## config.mk

```make
export PLATFORM = ihp-sg13g2
export DESIGN_NAME = iserdes_frame_align
export DESIGN_NICKNAME = d
export VERILOG_FILES = /design/src/rtl/iserdes_pkg.sv /design/src/rtl/iserdes_lane_interleave.sv /design/src/rtl/iserdes_frame_align.sv
export SDC_FILE = /design/constraint.sdc
export NUM_CORES = 1
export LEC_CHECK = 0
export ABC_AREA = 1
export BUFFER_PORTS_ARGS = -buffer_cell sg13g2_buf_2
export CAP_MARGIN = 5
export CORE_ASPECT_RATIO = 0.8
export CORE_MARGIN = 24
export CORE_UTILIZATION = 40
export CTS_CLUSTER_DIAMETER = 50
export CTS_CLUSTER_SIZE = 6
export DETAILED_ROUTE_END_ITERATION = 10
export PLACE_DENSITY = 0.75
export SKIP_CTS_REPAIR_TIMING = 1
export SYNTH_ARGS = -nofsm -noshare
export SYNTH_HDL_FRONTEND = slang
export SYNTH_SLANG_ARGS = --single-unit
```

## constraint.sdc

```tcl
create_clock -name clkdiv -period 1.4 [get_ports clkdiv]
set_input_delay 0.14 -clock clkdiv [delete_from_list [all_inputs] [get_ports clkdiv]]
set_output_delay 0.14 -clock clkdiv [all_outputs]
set_load 0.02 [all_outputs]
```

## src/rtl/iserdes_pkg.sv

```systemverilog
// Shared definitions for the ISERDES frame aligner.
//   - align_state_e : training / lock FSM state encoding
//   - interleave2   : bit-interleave two lane words into one sample word
//   - FramePatDefault : frame-lane word seen when word alignment is correct
package iserdes_pkg;

    // Widest lane word interleave2 can handle; callers pass their real width.
    localparam int unsigned MaxDw = 32;

    localparam logic [7:0] FramePatDefault = 8'hF0;

    typedef enum logic [2:0] {
        StIdle,
        StCheck,
        StSlip,
        StSettle,
        StVerify,
        StLocked,
        StFail
    } align_state_e;

    // Result bit 2*i+1 carries a[i], bit 2*i carries b[i]; bits above 2*dw are 0.
    function automatic logic [2*MaxDw-1:0] interleave2(input logic [MaxDw-1:0] a,
                                                       input logic [MaxDw-1:0] b,
                                                       input int unsigned      dw);
        logic [2*MaxDw-1:0] w;
        w = '0;
        for (int unsigned i = 0; i < MaxDw; i++) begin
            if (i < dw) begin
                w[2*i+1] = a[i];
                w[2*i]   = b[i];
            end
        end
        return w;
    endfunction

endpackage

```

## src/rtl/iserdes_lane_interleave.sv

```systemverilog
// One ADC channel: polarity-correct lane A and lane B, bit-interleave them and register
// the result.
//   clkdiv  : divided fabric clock
//   reset   : asynchronous active-high reset, clears dout
//   lane_a  : lane A word (DW bits)
//   lane_b  : lane B word (DW bits)
//   inv_a   : invert lane A, sampled together with the lane data
//   inv_b   : invert lane B, sampled together with the lane data
//   dout    : registered {a[DW-1],b[DW-1],...,a[0],b[0]}
module iserdes_lane_interleave
    import iserdes_pkg::*;
#(
    parameter int unsigned DW = 8
) (
    input  logic            clkdiv,
    input  logic            reset,
    input  logic [DW-1:0]   lane_a,
    input  logic [DW-1:0]   lane_b,
    input  logic            inv_a,
    input  logic            inv_b,
    output logic [2*DW-1:0] dout
);

    logic [MaxDw-1:0]   a_ext;
    logic [MaxDw-1:0]   b_ext;
    logic [2*MaxDw-1:0] word;
    logic [2*DW-1:0]    dout_d;
    logic [2*DW-1:0]    dout_q;
    logic               unused_word;

    always_comb begin
        a_ext  = MaxDw'(lane_a ^ {DW{inv_a}});
        b_ext  = MaxDw'(lane_b ^ {DW{inv_b}});
        word   = interleave2(a_ext, b_ext, DW);
        dout_d = word[2*DW-1:0];
    end

    // Upper bits of word are always zero for DW < MaxDw.
    assign unused_word = ^word;

    always_ff @(posedge clkdiv or posedge reset) begin
        if (reset) begin
            dout_q <= '0;
        end else begin
            dout_q <= dout_d;
        end
    end

    assign dout = dout_q;

endmodule

```

## src/rtl/iserdes_frame_align.sv

```systemverilog
// Word aligner for NCH 2-lane LVDS ADC channels behind ISERDES deserializers.
// Pulses bitslip until the frame lane shows FRAME_PAT, confirms the match MATCH_CNT times,
// then holds lock until MISS_LIMIT consecutive frame misses. Sample words are emitted every
// cycle; dout_valid qualifies them while locked.
//   clkdiv     : divided fabric clock
//   reset      : asynchronous active-high reset
//   train      : 1 = run/keep alignment, 0 = return to idle
//   frame      : deserialized frame-lane word
//   lane_a/b   : per-channel lane words, channel c at [c*DW +: DW]
//   inv_a/b    : per-channel lane polarity invert
//   bitslip    : one-cycle pulse to every ISERDES BITSLIP input
//   dout       : channel c at [c*2*DW +: 2*DW]
//   dout_valid : dout qualifier, follows locked
//   locked     : frame alignment held
//   slip_cnt   : bitslips issued in the current training run
//   align_err  : training ran out of slip positions without lock
module iserdes_frame_align
    import iserdes_pkg::*;
#(
    parameter int unsigned   NCH        = 2,
    parameter int unsigned   DW         = 8,
    parameter logic [DW-1:0] FRAME_PAT  = DW'(FramePatDefault),
    parameter int unsigned   SLIP_WAIT  = 3,
    parameter int unsigned   MATCH_CNT  = 16,
    parameter int unsigned   MISS_LIMIT = 4,
    localparam int unsigned  SlipW      = $clog2(2*DW) + 1
) (
    input  logic                clkdiv,
    input  logic                reset,
    input  logic                train,
    input  logic [DW-1:0]       frame,
    input  logic [NCH*DW-1:0]   lane_a,
    input  logic [NCH*DW-1:0]   lane_b,
    input  logic [NCH-1:0]      inv_a,
    input  logic [NCH-1:0]      inv_b,
    output logic                bitslip,
    output logic [NCH*2*DW-1:0] dout,
    output logic                dout_valid,
    output logic                locked,
    output logic [SlipW-1:0]    slip_cnt,
    output logic                align_err
);

    localparam int unsigned SettleW = (SLIP_WAIT > 1) ? $clog2(SLIP_WAIT) : 1;
    localparam int unsigned MatchW  = $clog2(MATCH_CNT + 1);
    localparam int unsigned MissW   = $clog2(MISS_LIMIT + 1);

    align_state_e       state_d,     state_q;
    logic [SlipW-1:0]   slip_cnt_d,  slip_cnt_q;
    logic [SettleW-1:0] settle_d,    settle_q;
    logic [MatchW-1:0]  match_d,     match_q;
    logic [MissW-1:0]   miss_d,      miss_q;
    logic               bitslip_d,   bitslip_q;
    logic               align_err_d, align_err_q;
    logic               locked_d,    locked_q;
    logic               frame_ok;

    always_comb begin
        state_d     = state_q;
        slip_cnt_d  = slip_cnt_q;
        settle_d    = settle_q;
        match_d     = match_q;
        miss_d      = miss_q;
        align_err_d = align_err_q;
        frame_ok    = (frame == FRAME_PAT);

        if (!train) begin
            // slip_cnt and align_err stay visible while idle.
            state_d  = StIdle;
            settle_d = '0;
            match_d  = '0;
            miss_d   = '0;
        end else begin
            unique case (state_q)
                StIdle: begin
                    state_d     = StCheck;
                    slip_cnt_d  = '0;
                    align_err_d = 1'b0;
                end
                StCheck: begin
                    if (frame_ok) begin
                        state_d = StVerify;
                        match_d = MatchW'(1);
                    end else begin
                        state_d    = StSlip;
                        slip_cnt_d = slip_cnt_q + SlipW'(1);
                    end
                end
                StSlip: begin
                    settle_d = '0;
                    if (slip_cnt_q == SlipW'(2*DW)) begin
                        state_d     = StFail;
                        align_err_d = 1'b1;
                    end else begin
                        state_d = StSettle;
                    end
                end
                StSettle: begin
                    // Frame is not trusted until the ISERDES has finished shifting.
                    if (settle_q == SettleW'(SLIP_WAIT - 1)) begin
                        state_d = StCheck;
                    end else begin
                        settle_d = settle_q + SettleW'(1);
                    end
                end
                StVerify: begin
                    if (frame_ok) begin
                        if (match_q == MatchW'(MATCH_CNT - 1)) begin
                            state_d = StLocked;
                            match_d = '0;
                            miss_d  = '0;
                        end else begin
                            match_d = match_q + MatchW'(1);
                        end
                    end else begin
                        state_d    = StSlip;
                        match_d    = '0;
                        slip_cnt_d = slip_cnt_q + SlipW'(1);
                    end
                end
                StLocked: begin
                    if (frame_ok) begin
                        miss_d = '0;
                    end else if (miss_q == MissW'(MISS_LIMIT - 1)) begin
                        state_d    = StCheck;
                        miss_d     = '0;
                        slip_cnt_d = '0;
                    end else begin
                        miss_d = miss_q + MissW'(1);
                    end
                end
                StFail: begin
                    state_d = StFail;
                end
                default: begin
                    state_d = StIdle;
                end
            endcase
        end

        // Registered outputs: bitslip is high exactly while the FSM sits in StSlip.
        bitslip_d = (state_d == StSlip);
        // locked trails entry into StLocked by one cycle, and drops one cycle after lock is
        // lost, but drops at once when train is withdrawn.
        locked_d  = train && (state_q == StLocked);
    end

    always_ff @(posedge clkdiv or posedge reset) begin
        if (reset) begin
            state_q     <= StIdle;
            slip_cnt_q  <= '0;
            settle_q    <= '0;
            match_q     <= '0;
            miss_q      <= '0;
            bitslip_q   <= 1'b0;
            align_err_q <= 1'b0;
            locked_q    <= 1'b0;
        end else begin
            state_q     <= state_d;
            slip_cnt_q  <= slip_cnt_d;
            settle_q    <= settle_d;
            match_q     <= match_d;
            miss_q      <= miss_d;
            bitslip_q   <= bitslip_d;
            align_err_q <= align_err_d;
            locked_q    <= locked_d;
        end
    end

    assign bitslip    = bitslip_q;
    assign slip_cnt   = slip_cnt_q;
    assign align_err  = align_err_q;
    assign locked     = locked_q;
    assign dout_valid = locked_q;

    for (genvar c = 0; c < NCH; c++) begin : g_ch
        iserdes_lane_interleave #(
            .DW(DW)
        ) u_lane (
            .clkdiv(clkdiv),
            .reset (reset),
            .lane_a(lane_a[c*DW +: DW]),
            .lane_b(lane_b[c*DW +: DW]),
            .inv_a (inv_a[c]),
            .inv_b (inv_b[c]),
            .dout  (dout[c*2*DW +: 2*DW])
        );
    end

endmodule

```

# Yosys cells after proc, flatten, opt, wreduce, memory -nomap -nowiden
# Index checks and enable logic that the tools add are counted.
[word_totals]
ramBits = 0
memories = 0
input_bits = 47
output_inout_bits = 41
elab_cells = 80
latchBits = 0
reg_bits = 53
mem_bits_ro = 0
[op_classes]
order_cmp = 0
div_mod_pow = 0
muxes = 29
shifts = 0
bitwise = 4
n_eq_ne = 23
reduce_logical = 10
add_sub_neg = 4
multipliers = 0
[ops]
columns = ["cell", "count"]
rows = [
  ["$mux W3", 13],
  ["$mux W5", 7],
  ["$xor A8 B8 Y8", 4],
  ["$pmux W3 S7", 1],
  ["$pmux W5 S3", 1],
  ["$eq A3 B2 Y1 const B", 4],
  ["$ne A3 B3 Y1 const B", 4],
  ["$add A5 B1 Y5 const B", 2],
  ["$pmux W5 S2", 1],
  ["$eq A3 B3 Y1 const B", 3],
  ["$ne A3 B1 Y1 const B", 3],
  ["$eq A8 B8 Y1 const B", 1],
  ["$ne A2 B2 Y1 const B", 4],
  ["$pmux W3 S2", 1],
  ["$reduce_and A3 Y1", 2],
  ["$eq A5 B4 Y1 const B", 1],
  ["$eq A5 B5 Y1 const B", 1],
  ["$reduce_and A5 Y1", 1],
  ["$mux W2", 2],
  ["$pmux W2 S2", 1],
  ["$reduce_and A2 Y1", 2],
  ["$add A3 B1 Y3 const B", 1],
  ["$eq A3 B1 Y1 const B", 1],
  ["$logic_not A3 Y1", 1],
  ["other kinds (8)", 8],
]

# Longest topological paths before layout
# Gate-level depths: netlist (run 1).
[depth]
ltp_word = 6
mapped_depth = 9
mapped_depth_nobuf = 9

# By module
# A second synthesis (run 1) with hierarchy kept.
[hier_totals]
cells_unflattened = 220
area_unflattened_um2 = 4383.6
[modules_own_cells]
columns = ["mod", "cells_per_inst", "n_inst", "seq_area_each_um2", "area_per_inst_um2"]
rows = [
  ["iserdes_lane_interleave", 35, 2, 783.8, 1112.2],
  ["iserdes_frame_align", 150, 1, 1028.8, 2159.1],
]

# Worst setup path before layout (run 1)
# No wires, ideal clock.
[synth_path]
path_type = "register -> register"
start = "register state_q[1]"
end = "register slip_cnt_q[4] (netlist: slip_cnt[4])"
arrival_time_ns = 0.718
path_buffers = 0
stages_incl_launch_ff = 8
setup_time_ns = 0.119
path_slack_ns = 0.563
period_less_slack_ns = 0.837
required_time_ns = 1.281
cell_sequence = "dfrbpq_1 inv_4 nand3_1 nand2_2 a21oi_2 nand2_2 nand2_1 nand2_1"
[synth_between]
elab_chain_cells = 4
elab_cells_between_ends = 11
classes_between = "6 x eq/ne; 1 x mux; 4 x reduce/logical"
[synth_lines]
columns = ["element", "line", "text"]
rows = [
  ["from (decl)", "iserdes_frame_align.sv:48", "align_state_e state_d, state_q;"],
  ["from (signal assigned)", "iserdes_frame_align.sv:150", "state_q <= StIdle;"],
  ["from (signal assigned)", "iserdes_frame_align.sv:159", "state_q <= state_d;"],
  ["$eq A3 B3 Y1 or $eq A3 B1 Y1 (tied branches)", "iserdes_frame_align.sv:74", "unique case (state_q)"],
  ["$reduce_or A2 Y1 (no source line)", "n/a", ""],
  ["$ne A2 B2 Y1 (no source line) or $reduce_bool A3 Y1 (tied branches)", "n/a", ""],
  ["$reduce_and A5 Y1 (no source line)", "n/a", ""],
  ["to (signal assigned)", "iserdes_frame_align.sv:160", "slip_cnt_q <= slip_cnt_d;"],
  ["to (decl)", "iserdes_frame_align.sv:49", "logic [SlipW-1:0] slip_cnt_d, slip_cnt_q;"],
]
# Parallel ways exist; a longest one is shown, timed or not.
# A chain may end at the register's enable or synchronous reset.

# Worst setup path after layout (run 1)
# Ends and elaborated chain as after synthesis.

==> impl_metrics.json, run 1 <==
{
  "status": "finished, final reports clean",
  "cts_tree": "built",
  "io_pins": 88,
  "path_max_fanout": 6,
  "finClkSkew_ns": 0.00328,
  "antenna_found_initial": 0,
  "synth-compound-area-share_pct": 4.39,
  "synth_mux_area_share_pct": 0,
  "grt_setup_unrepaired": "false",
  "syn_to_final_growth_pct": 23.2,
  "ys_seq_area_share_pct": 60.4,
  "place_hpwl_um": 7070,
  "maxCapViolCount": 0,
  "routabilityCongestion": 0.554,
  "start_kind": "flop",
  "wl_metal3_um": 3800,
  "grt_max_degree": 9,
  "fmax_ghz": 1.01,
  "worstSetupPathType": "flop to flop",
  "clock_path_buffers": 2,
  "ys_seq_elements": 53,
  "cts_made_buffers": 9,
  "vdd_drop_max_v": 0.00778,
  "avgRoutedWirePerCell_um": 25.0,
  "layout_commonest_cell": "buf_2",
  "io_buffers": 87,
  "fp.dieW_um": 164,
  "yosys.cell_types.count": 24,
  "arrival_ns": 1.10,
  "die_area_um2": 23100,
  "clk_latency_ns": 0.23,
  "drc_errors": 0,
  "initial_core_util_pct": 42.8,
  "syn_area_per_cell_um2": 18.2,
  "cts_htree_levels": 3,
  "synthXorXnorAreaFrac_pct": 11.8,
  "drive_above_1_share_pct": 32.2,
  "synth_nets": 284,
  "grt_pass1_vias": 1895,
  "hp-class": "input pin to flop",
  "syn_area_um2": 4300,
  "synth_comb_area_leader": "simple AND/OR/NAND/NOR gates",
  "leakagePower_nw": 324,
  "maxSlewViolCount": 0,
  "fin_ws_ns": 0.411,
  "hold_viol": 0,
  "grt-ovfl-total": 0,
  "fin_crit_sh_pct": 70.6,
  "root_buffer": "buf_4",
  "p_total_mw": 3.22,
  "tapCellCount": 0,
  "wl_metal2_um": 4550,
  "setup_tns_ns": 0,
  "final_nets": 388,
  "syn_inst": 237,
  "vias_per_cell": 5.22,
  "first_iter_violations": 87,
  "num_vias": 1786,
  "dr.max_layer_used": "Metal4",
  "powerDensity_nw_per_um2": 607,
  "yosysWarningCount": 1,
  "tightest_slew_ns": 0.244,
  "place_ws_ns": 0.430,
  "required_ns": 1.51,
  "path_clk_slew_ns": 0.05,
  "relSlewSlack_pct": 90.3,
  "final_cell_mix": "buf_2 (87), dfrbpq_1 (53), nand2_1 (45), xor2_1 (34), inv_1 (21)",
  "setup_viol": 0,
  "period_needed_ns": 0.989,
  "ant_nets": 0,
  "clock-sinks": 53,
  "wl_metal4_um": 202,
  "core_area_um2": 10100,
  "drt-total-wl_um": 8550,
  "rows": 23,
  "n_antenna_cell": 0,
  "die_height_um": 141,
  "synth-simple-area-share_pct": 19.5,
  "grt_pass1_wl_um": 12900,
  "firstDrtPassIters": 4,
  "drv_fanout": 0,
  "grtUsageTotal_pct": 5.05,
  "reg2reg_slack_ns": 0.41,
  "end_kind": "flop"
}
-- cells by family after synthesis --
| kind of cell | count (synthesis) |
|---|---|
| simple gates | 102 |
| xor+xnor | 35 |
| compound gates | 20 |
| flops | 53 |
| buf+inv | 27 |
-- synth_stat cells (all sizes together) --
library cell	number	area (um^2)
or3	1	12.7
nand2b	3	27.2
nor3	3	34.5
dfrbpq	53	2600
o21ai	2	18.1
xnor2	1	14.5
xor2	34	494
buf	6	43.5
and2	1	9.07
nor2b	3	30.8
inv	21	127
nand3b	1	12.7
nand3	18	163
nor2	22	167
a21oi	17	160
a22oi	1	10.8
nand2	50	381
-- path summary, 6_finish.rpt --
| kind | from | endpoint | cells past startpoint |
|---|---|---|---|
| worst max register to register | state_q[1] | slip_cnt[4] | 7 |
| max in group asynchronous | reset | g_ch[1].u_lane.dout[13] | 4 |
| worst max-delay path | state_q[1] | slip_cnt[4] | 7 |
| worst min-delay path | lane_b[8] | g_ch[1].u_lane.dout[0] | 2 |
| worst min register to register | match_q[4] | match_q[4] | 1 |
| min in group asynchronous | reset | g_ch[1].u_lane.dout[3] | 2 |
-- sequential cells by signal (all words and copies together), names as in the netlist --
register,cells
dout_valid,1
settle_q,2
match_q,5
slip_cnt,5
miss_q,3
g_ch.u_lane.dout,32
state_q,3
bitslip,1
align_err,1
-- worst max-delay path, cell delays in order, from the launching register on --
cell      delay (ns)
dfrbpq_1        0.23
inv_4           0.05
nand3_1         0.19
nand2_2         0.10
a21oi_2         0.12
nand2_2         0.09
nand2_1         0.06
nand2_1         0.04
-- area by class of cell --
type                            count  area (um^2)
Clock inverter                      3         16.3
Inverter                           21          127
Fill cell                         578         4760
Clock buffer                        9          131
Sequential cell                    53         2600
Timing Repair Buffer               99          893
Multi-Input combinational cell    157         1530
-- where the power goes --
part / switching [mW] / internal, mW
Sequential: 0.0511 / 2.19
Clock: 0.305 / 0.243
Combinational: 0.250 / 0.176
Total: 0.606 / 2.61
-- layer usage --
layer	global-route usage, %	up-vias
Metal5	0	-
Metal1	-	996
Metal3	8.23	28
Metal4	0	0
Metal2	12.4	762
-- through the flow --
step / hold WS (ns) / instances / utilization, % / cell area (um^2)
floorplan: 0.213 / 237 / - / 4300
global route: 0.0156 / 342 / 52.7 / 5300
detailed placement: 0.273 / 330 / 51.2 / 5150
finish: 0.0444 / 342 / 52.7 / 5300
global placement: 0.266 / 330 / 51.2 / 5150
CTS: 0.0275 / 342 / 52.7 / 5300
No activity file was read; power rests on OpenSTA's default activity.
==> run 2: changes to the inputs <==
==> constraint.sdc (replaced) <==
create_clock -name clkdiv -period 0.95 [get_ports clkdiv]
set_input_delay 0.095 -clock clkdiv [delete_from_list [all_inputs] [get_ports clkdiv]]
set_output_delay 0.095 -clock clkdiv [all_outputs]
set_load 0.02 [all_outputs]
==> impl_metrics.json, run 2 (synthesis results as in run 1) <==
{
  "finClkSkew_ns": 0.00513,
  "cts_made_buffers": 9,
  "tightest_slew_ns": 0.220,
  "relSlewSlack_pct": 91.2,
  "fp.dieW_um": 164,
  "vdd_drop_max_v": 0.00757,
  "grtUsageTotal_pct": 5.21,
  "drv_fanout": 0,
  "drc_errors": 0,
  "fin_area_um2": 6010,
  "firstDrtPassIters": 4,
  "vias_per_cell": 5.20,
  "holdWs_ns": 0.0218,
  "place_inst": 338,
  "cp_slowest_cell": "dfrbpq_2",
  "hold_viol": 0,
  "syn_to_final_growth_pct": 39.8,
  "grt_max_degree": 9,
  "post_dp_cell_area_um2": 5210,
  "powerDensity_nw_per_um2": 815,
  "largest_register_ffs": 32,
  "grt-ovfl-total": 0,
  "fmax_ghz": 1.07,
  "slowest_delay_ns": 0.22,
  "grt_setup_unrepaired": "true",
  "die_area_um2": 23100,
  "clock-sinks": 53,
  "leakagePower_nw": 299,
  "clock_path_buffers": 2,
  "status": "finished, final reports clean",
  "worstPathCellList": "inv_4 -> buf_1 -> nand2_1 -> nand2_1 -> a21oi_1 -> nand3_1 -> nand2_1",
  "tapCellCount": 0,
  "grt_pass1_wl_um": 13100,
  "cts_tree": "built",
  "worstSetupPathType": "flop to flop",
  "io_buffers": 87,
  "routabilityCongestion": 0.531,
  "n_antenna_cell": 0,
  "die_height_um": 141,
  "final_nets": 439,
  "path_clk_slew_ns": 0.05,
  "place_hpwl_um": 7120,
  "required_ns": 1.06,
  "io_pins": 88,
  "drt-total-wl_um": 9760,
  "path_max_fanout": 6,
  "clk_latency_ns": 0.23,
  "stdcell_count": 393,
  "drive_above_1_share_pct": 32.8,
  "start_kind": "flop",
  "root_buffer": "buf_4",
  "fin_crit_sh_pct": 98.1,
  "num-fill-cells": 509,
  "p_total_mw": 4.90,
  "cts_htree_levels": 3,
  "arrival_ns": 1.05,
  "ant_nets": 0,
  "first_iter_violations": 91,
  "antenna_found_initial": 0,
  "setup_viol": 0,
  "period_needed_ns": 0.932,
  "layout_commonest_cell": "buf_2",
  "rows": 23,
  "initial_core_util_pct": 42.8,
  "core_area_um2": 10100,
  "maxSlewViolCount": 0,
  "num_vias": 2044,
  "crit_top_cell": "nand2_1",
  "grt_pass1_vias": 1951,
  "maxCapViolCount": 0,
  "end_kind": "flop",
  "avgRoutedWirePerCell_um": 24.8,
  "hp-class": "input pin to flop",
  "final_cell_mix": "buf_2 (89), dfrbpq_1 (49), nand2_1 (37), xor2_1 (34), dlygate4sd3_1 (31)"
}
-- run 2: cell count changes in the layout (fill, tap and decap cells not counted), sizes merged --
cell / change
dlygate4sd3: +31
buf: +20
-- run 2: final timing paths --
path | from | to | slack [ns] | depth (start not counted)
min in group asynchronous | reset | g_ch[0].u_lane.dout[2] | 0.21 | 3
worst min register to register | match_q[4] | match_q[4] | 0.28 | 1
max in group asynchronous | reset | g_ch[1].u_lane.dout[2] | 0.53 | 3
worst max register to register | state_q[0] | slip_cnt[3] | 0.02 | 7
worst max-delay path | state_q[0] | slip_cnt[3] | 0.02 | 7
worst min-delay path | lane_a[0] | g_ch[0].u_lane.dout[1] | 0.02 | 2
-- run 2: area by class of cell --
cell class | count | area, um^2 | area share, %
clock buffer | 9 | 131 | 2.17
timing repair buffer | 150 | 1550 | 25.9
inverter | 21 | 129 | 2.14
clock inverter | 3 | 16.3 | 0.272
sequential | 53 | 2600 | 43.3
multi-input combinational | 157 | 1580 | 26.3
-- run 2: layer usage --
layer	part of all wire [%]	wire length [um]	global-route usage, %	vias up
Metal2	59	5780	12.7	907
Metal3	39	3820	8.59	38
Metal4	1.4	137	0	2
Metal5	0.14	14	0	-
Metal1	-	-	-	1097
-- run 2: where the power goes --
part,switching [mW],internal [mW],total [mW]
Combinational,0.413,0.358,0.772
Clock,0.465,0.359,0.824
Sequential,0.0720,3.23,3.30
-- run 2: critical path: cells and delay by family (launching register included) --
family / cells / cell delay [ns]
buffers and inverters: 2 / 0.09
AOI/OAI and AO/OA: 1 / 0.12
DFF: 1 / 0.22
and+or+nand+nor: 4 / 0.37
-- run 2: per-stage QoR --
step,utilization [%],setup TNS [ns],setup WS [ns]
2_1_floorplan,-,0,0.113
3_3_place_gp,51.8,0,0.0397
3_5_place_dp,51.8,-0.0369,-0.00913
4_1_cts,53.3,-0.200,-0.0325
5_1_grt,59.8,-0.587,-0.0860
6_report,59.8,0,0.0179
==> run 3: changes to the inputs <==
--- a/config.mk
+++ b/config.mk
@@ -8,13 +8,15 @@
 export ABC_AREA = 1
 export BUFFER_PORTS_ARGS = -buffer_cell sg13g2_buf_2
 export CAP_MARGIN = 5
+export CELL_PAD_IN_SITES_DETAIL_PLACEMENT = 0
+export CELL_PAD_IN_SITES_GLOBAL_PLACEMENT = 2
 export CORE_ASPECT_RATIO = 0.8
 export CORE_MARGIN = 24
-export CORE_UTILIZATION = 40
+export CORE_UTILIZATION = 33
 export CTS_CLUSTER_DIAMETER = 50
 export CTS_CLUSTER_SIZE = 6
 export DETAILED_ROUTE_END_ITERATION = 10
-export PLACE_DENSITY = 0.75
+export PLACE_DENSITY = 0.91
 export SKIP_CTS_REPAIR_TIMING = 1
 export SYNTH_ARGS = -nofsm -noshare
 export SYNTH_HDL_FRONTEND = slang
==> impl_metrics.json, run 3 (synthesis results as in run 1) <==
{
  "status": "finished, final reports clean",
  "antenna_found_initial": 0,
  "maxCapViolCount": 0,
  "avgRoutedWirePerCell_um": 24.2,
  "cts_tree": "built",
  "fin_area_um2": 6050,
  "hp-class": "input pin to flop",
  "fp.dieW_um": 176,
  "ant_nets": 0,
  "num_vias": 1968,
  "core_area_um2": 12500,
  "period_needed_ns": 0.945,
  "root_buffer": "buf_4",
  "tapCellCount": 0,
  "io_buffers": 87,
  "post_dp_cell_area_um2": 5250,
  "num-fill-cells": 734,
  "powerDensity_nw_per_um2": 807,
  "place_inst": 341,
  "layout_commonest_cell": "buf_2",
  "worstSetupPathType": "flop to flop",
  "wl_metal4_um": 126,
  "grt_pass1_wl_um": 13000,
  "grt_setup_unrepaired": "true",
  "cts_made_buffers": 9,
  "die_area_um2": 26400,
  "rows": 26,
  "grtUsageTotal_pct": 4.53,
  "tightest_slew_ns": 0.222,
  "path_max_fanout": 5,
  "wl_metal3_um": 4350,
  "die_height_um": 150,
  "io_pins": 88,
  "routabilityCongestion": 0.565,
  "setup_viol": 0,
  "initial_core_util_pct": 34.4,
  "min_path_cells": 2,
  "largest_register_ffs": 32,
  "path_clk_slew_ns": 0.05,
  "fmax_ghz": 1.06,
  "drc_errors": 0,
  "start_kind": "flop",
  "firstDrtPassIters": 4,
  "syn_to_final_growth_pct": 40.7,
  "cts_htree_levels": 3,
  "leakagePower_nw": 440,
  "grt_pass1_vias": 2029,
  "maxSlewViolCount": 0,
  "grt-ovfl-total": 0,
  "relSlewSlack_pct": 91.2,
  "hold_viol": 0,
  "required_ns": 1.06,
  "first_iter_violations": 63,
  "end_kind": "flop",
  "fin_crit_sh_pct": 99.5,
  "finClkSkew_ns": 0.00306,
  "clock_path_buffers": 2,
  "clk_latency_ns": 0.23,
  "vias_per_cell": 4.94,
  "final_cell_mix": "buf_2 (91), dfrbpq_1 (48), nand2_1 (44), xor2_1 (34), dlygate4sd3_1 (32)",
  "final_nets": 444,
  "place_hpwl_um": 7200,
  "clock-sinks": 53,
  "arrival_ns": 1.06,
  "grt_max_degree": 9,
  "drive_above_1_share_pct": 32.2,
  "wl_metal2_um": 5150,
  "vdd_drop_max_v": 0.00619,
  "reg2reg_depth": 7,
  "drv_fanout": 0,
  "drt-total-wl_um": 9620,
  "p_total_mw": 4.89,
  "stdcell_count": 398,
  "utilization_pct": 48.4,
  "n_antenna_cell": 0
}
run 3: final cells by class:
| type | count | area, um^2 | area share (%) |
|---|---|---|---|
| flip-flops and latches | 53 | 2610 | 43.0 |
| repair buffers | 155 | 1610 | 26.6 |
| multi-input cells | 157 | 1560 | 25.8 |
| clock buffers | 9 | 131 | 2.16 |
| inverters | 21 | 129 | 2.13 |
| clock inverters | 3 | 16.3 | 0.270 |
run 3: metal layers:
layer / vias up / part of all wire (%) / GRT usage, %
Metal1: 1106 / - / -
Metal2: 839 / 53 / 10.2
Metal3: 23 / 45 / 8.14
Metal4: 0 / 1.3 / 0
Metal5: - / 0 / 0
run 3: report_power, final:
part	total (mW)	switching, mW	internal (mW)
Clock	0.823	0.463	0.359
Combinational	0.765	0.405	0.360
Sequential	3.30	0.0644	3.23
Total	4.89	0.933	3.95
run 3: path summary, 6_finish.rpt:
path                             from                       to  slack, ns
max                        state_q[0]               match_q[0]      0.005
min                          inv_b[1]  g_ch[1].u_lane.dout[10]       0.09
max reg2reg                state_q[0]               match_q[0]      0.005
min reg2reg                match_q[4]               match_q[4]       0.28
max in group asynchronous       reset   g_ch[0].u_lane.dout[0]       0.54
min in group asynchronous       reset  g_ch[0].u_lane.dout[13]       0.12
run 3: worst max-delay path: stages (launching register included):
cell and delay [ns]:
dfrbpq_2 0.22, inv_4 0.04, nand3_1 0.05, buf_2 0.10, and2_1 0.10, nor2b_2 0.17, buf_1 0.10, a21oi_1 0.05
run 3: per-stage QoR:
| step | setup WS [ns] | TNS (ns) | hold slack (ns) |
|---|---|---|---|
| 2_1_floorplan | 0.113 | 0 | 0.168 |
| 3_3_place_gp | 0.0227 | 0 | 0.232 |
| 3_5_place_dp | -0.0138 | -0.0138 | 0.233 |
| 4_1_cts | -0.0393 | -0.118 | -0.0199 |
| 5_1_grt | -0.0318 | -0.229 | 0.0633 |
| 6_report | 0.00522 | 0 | 0.0893 |
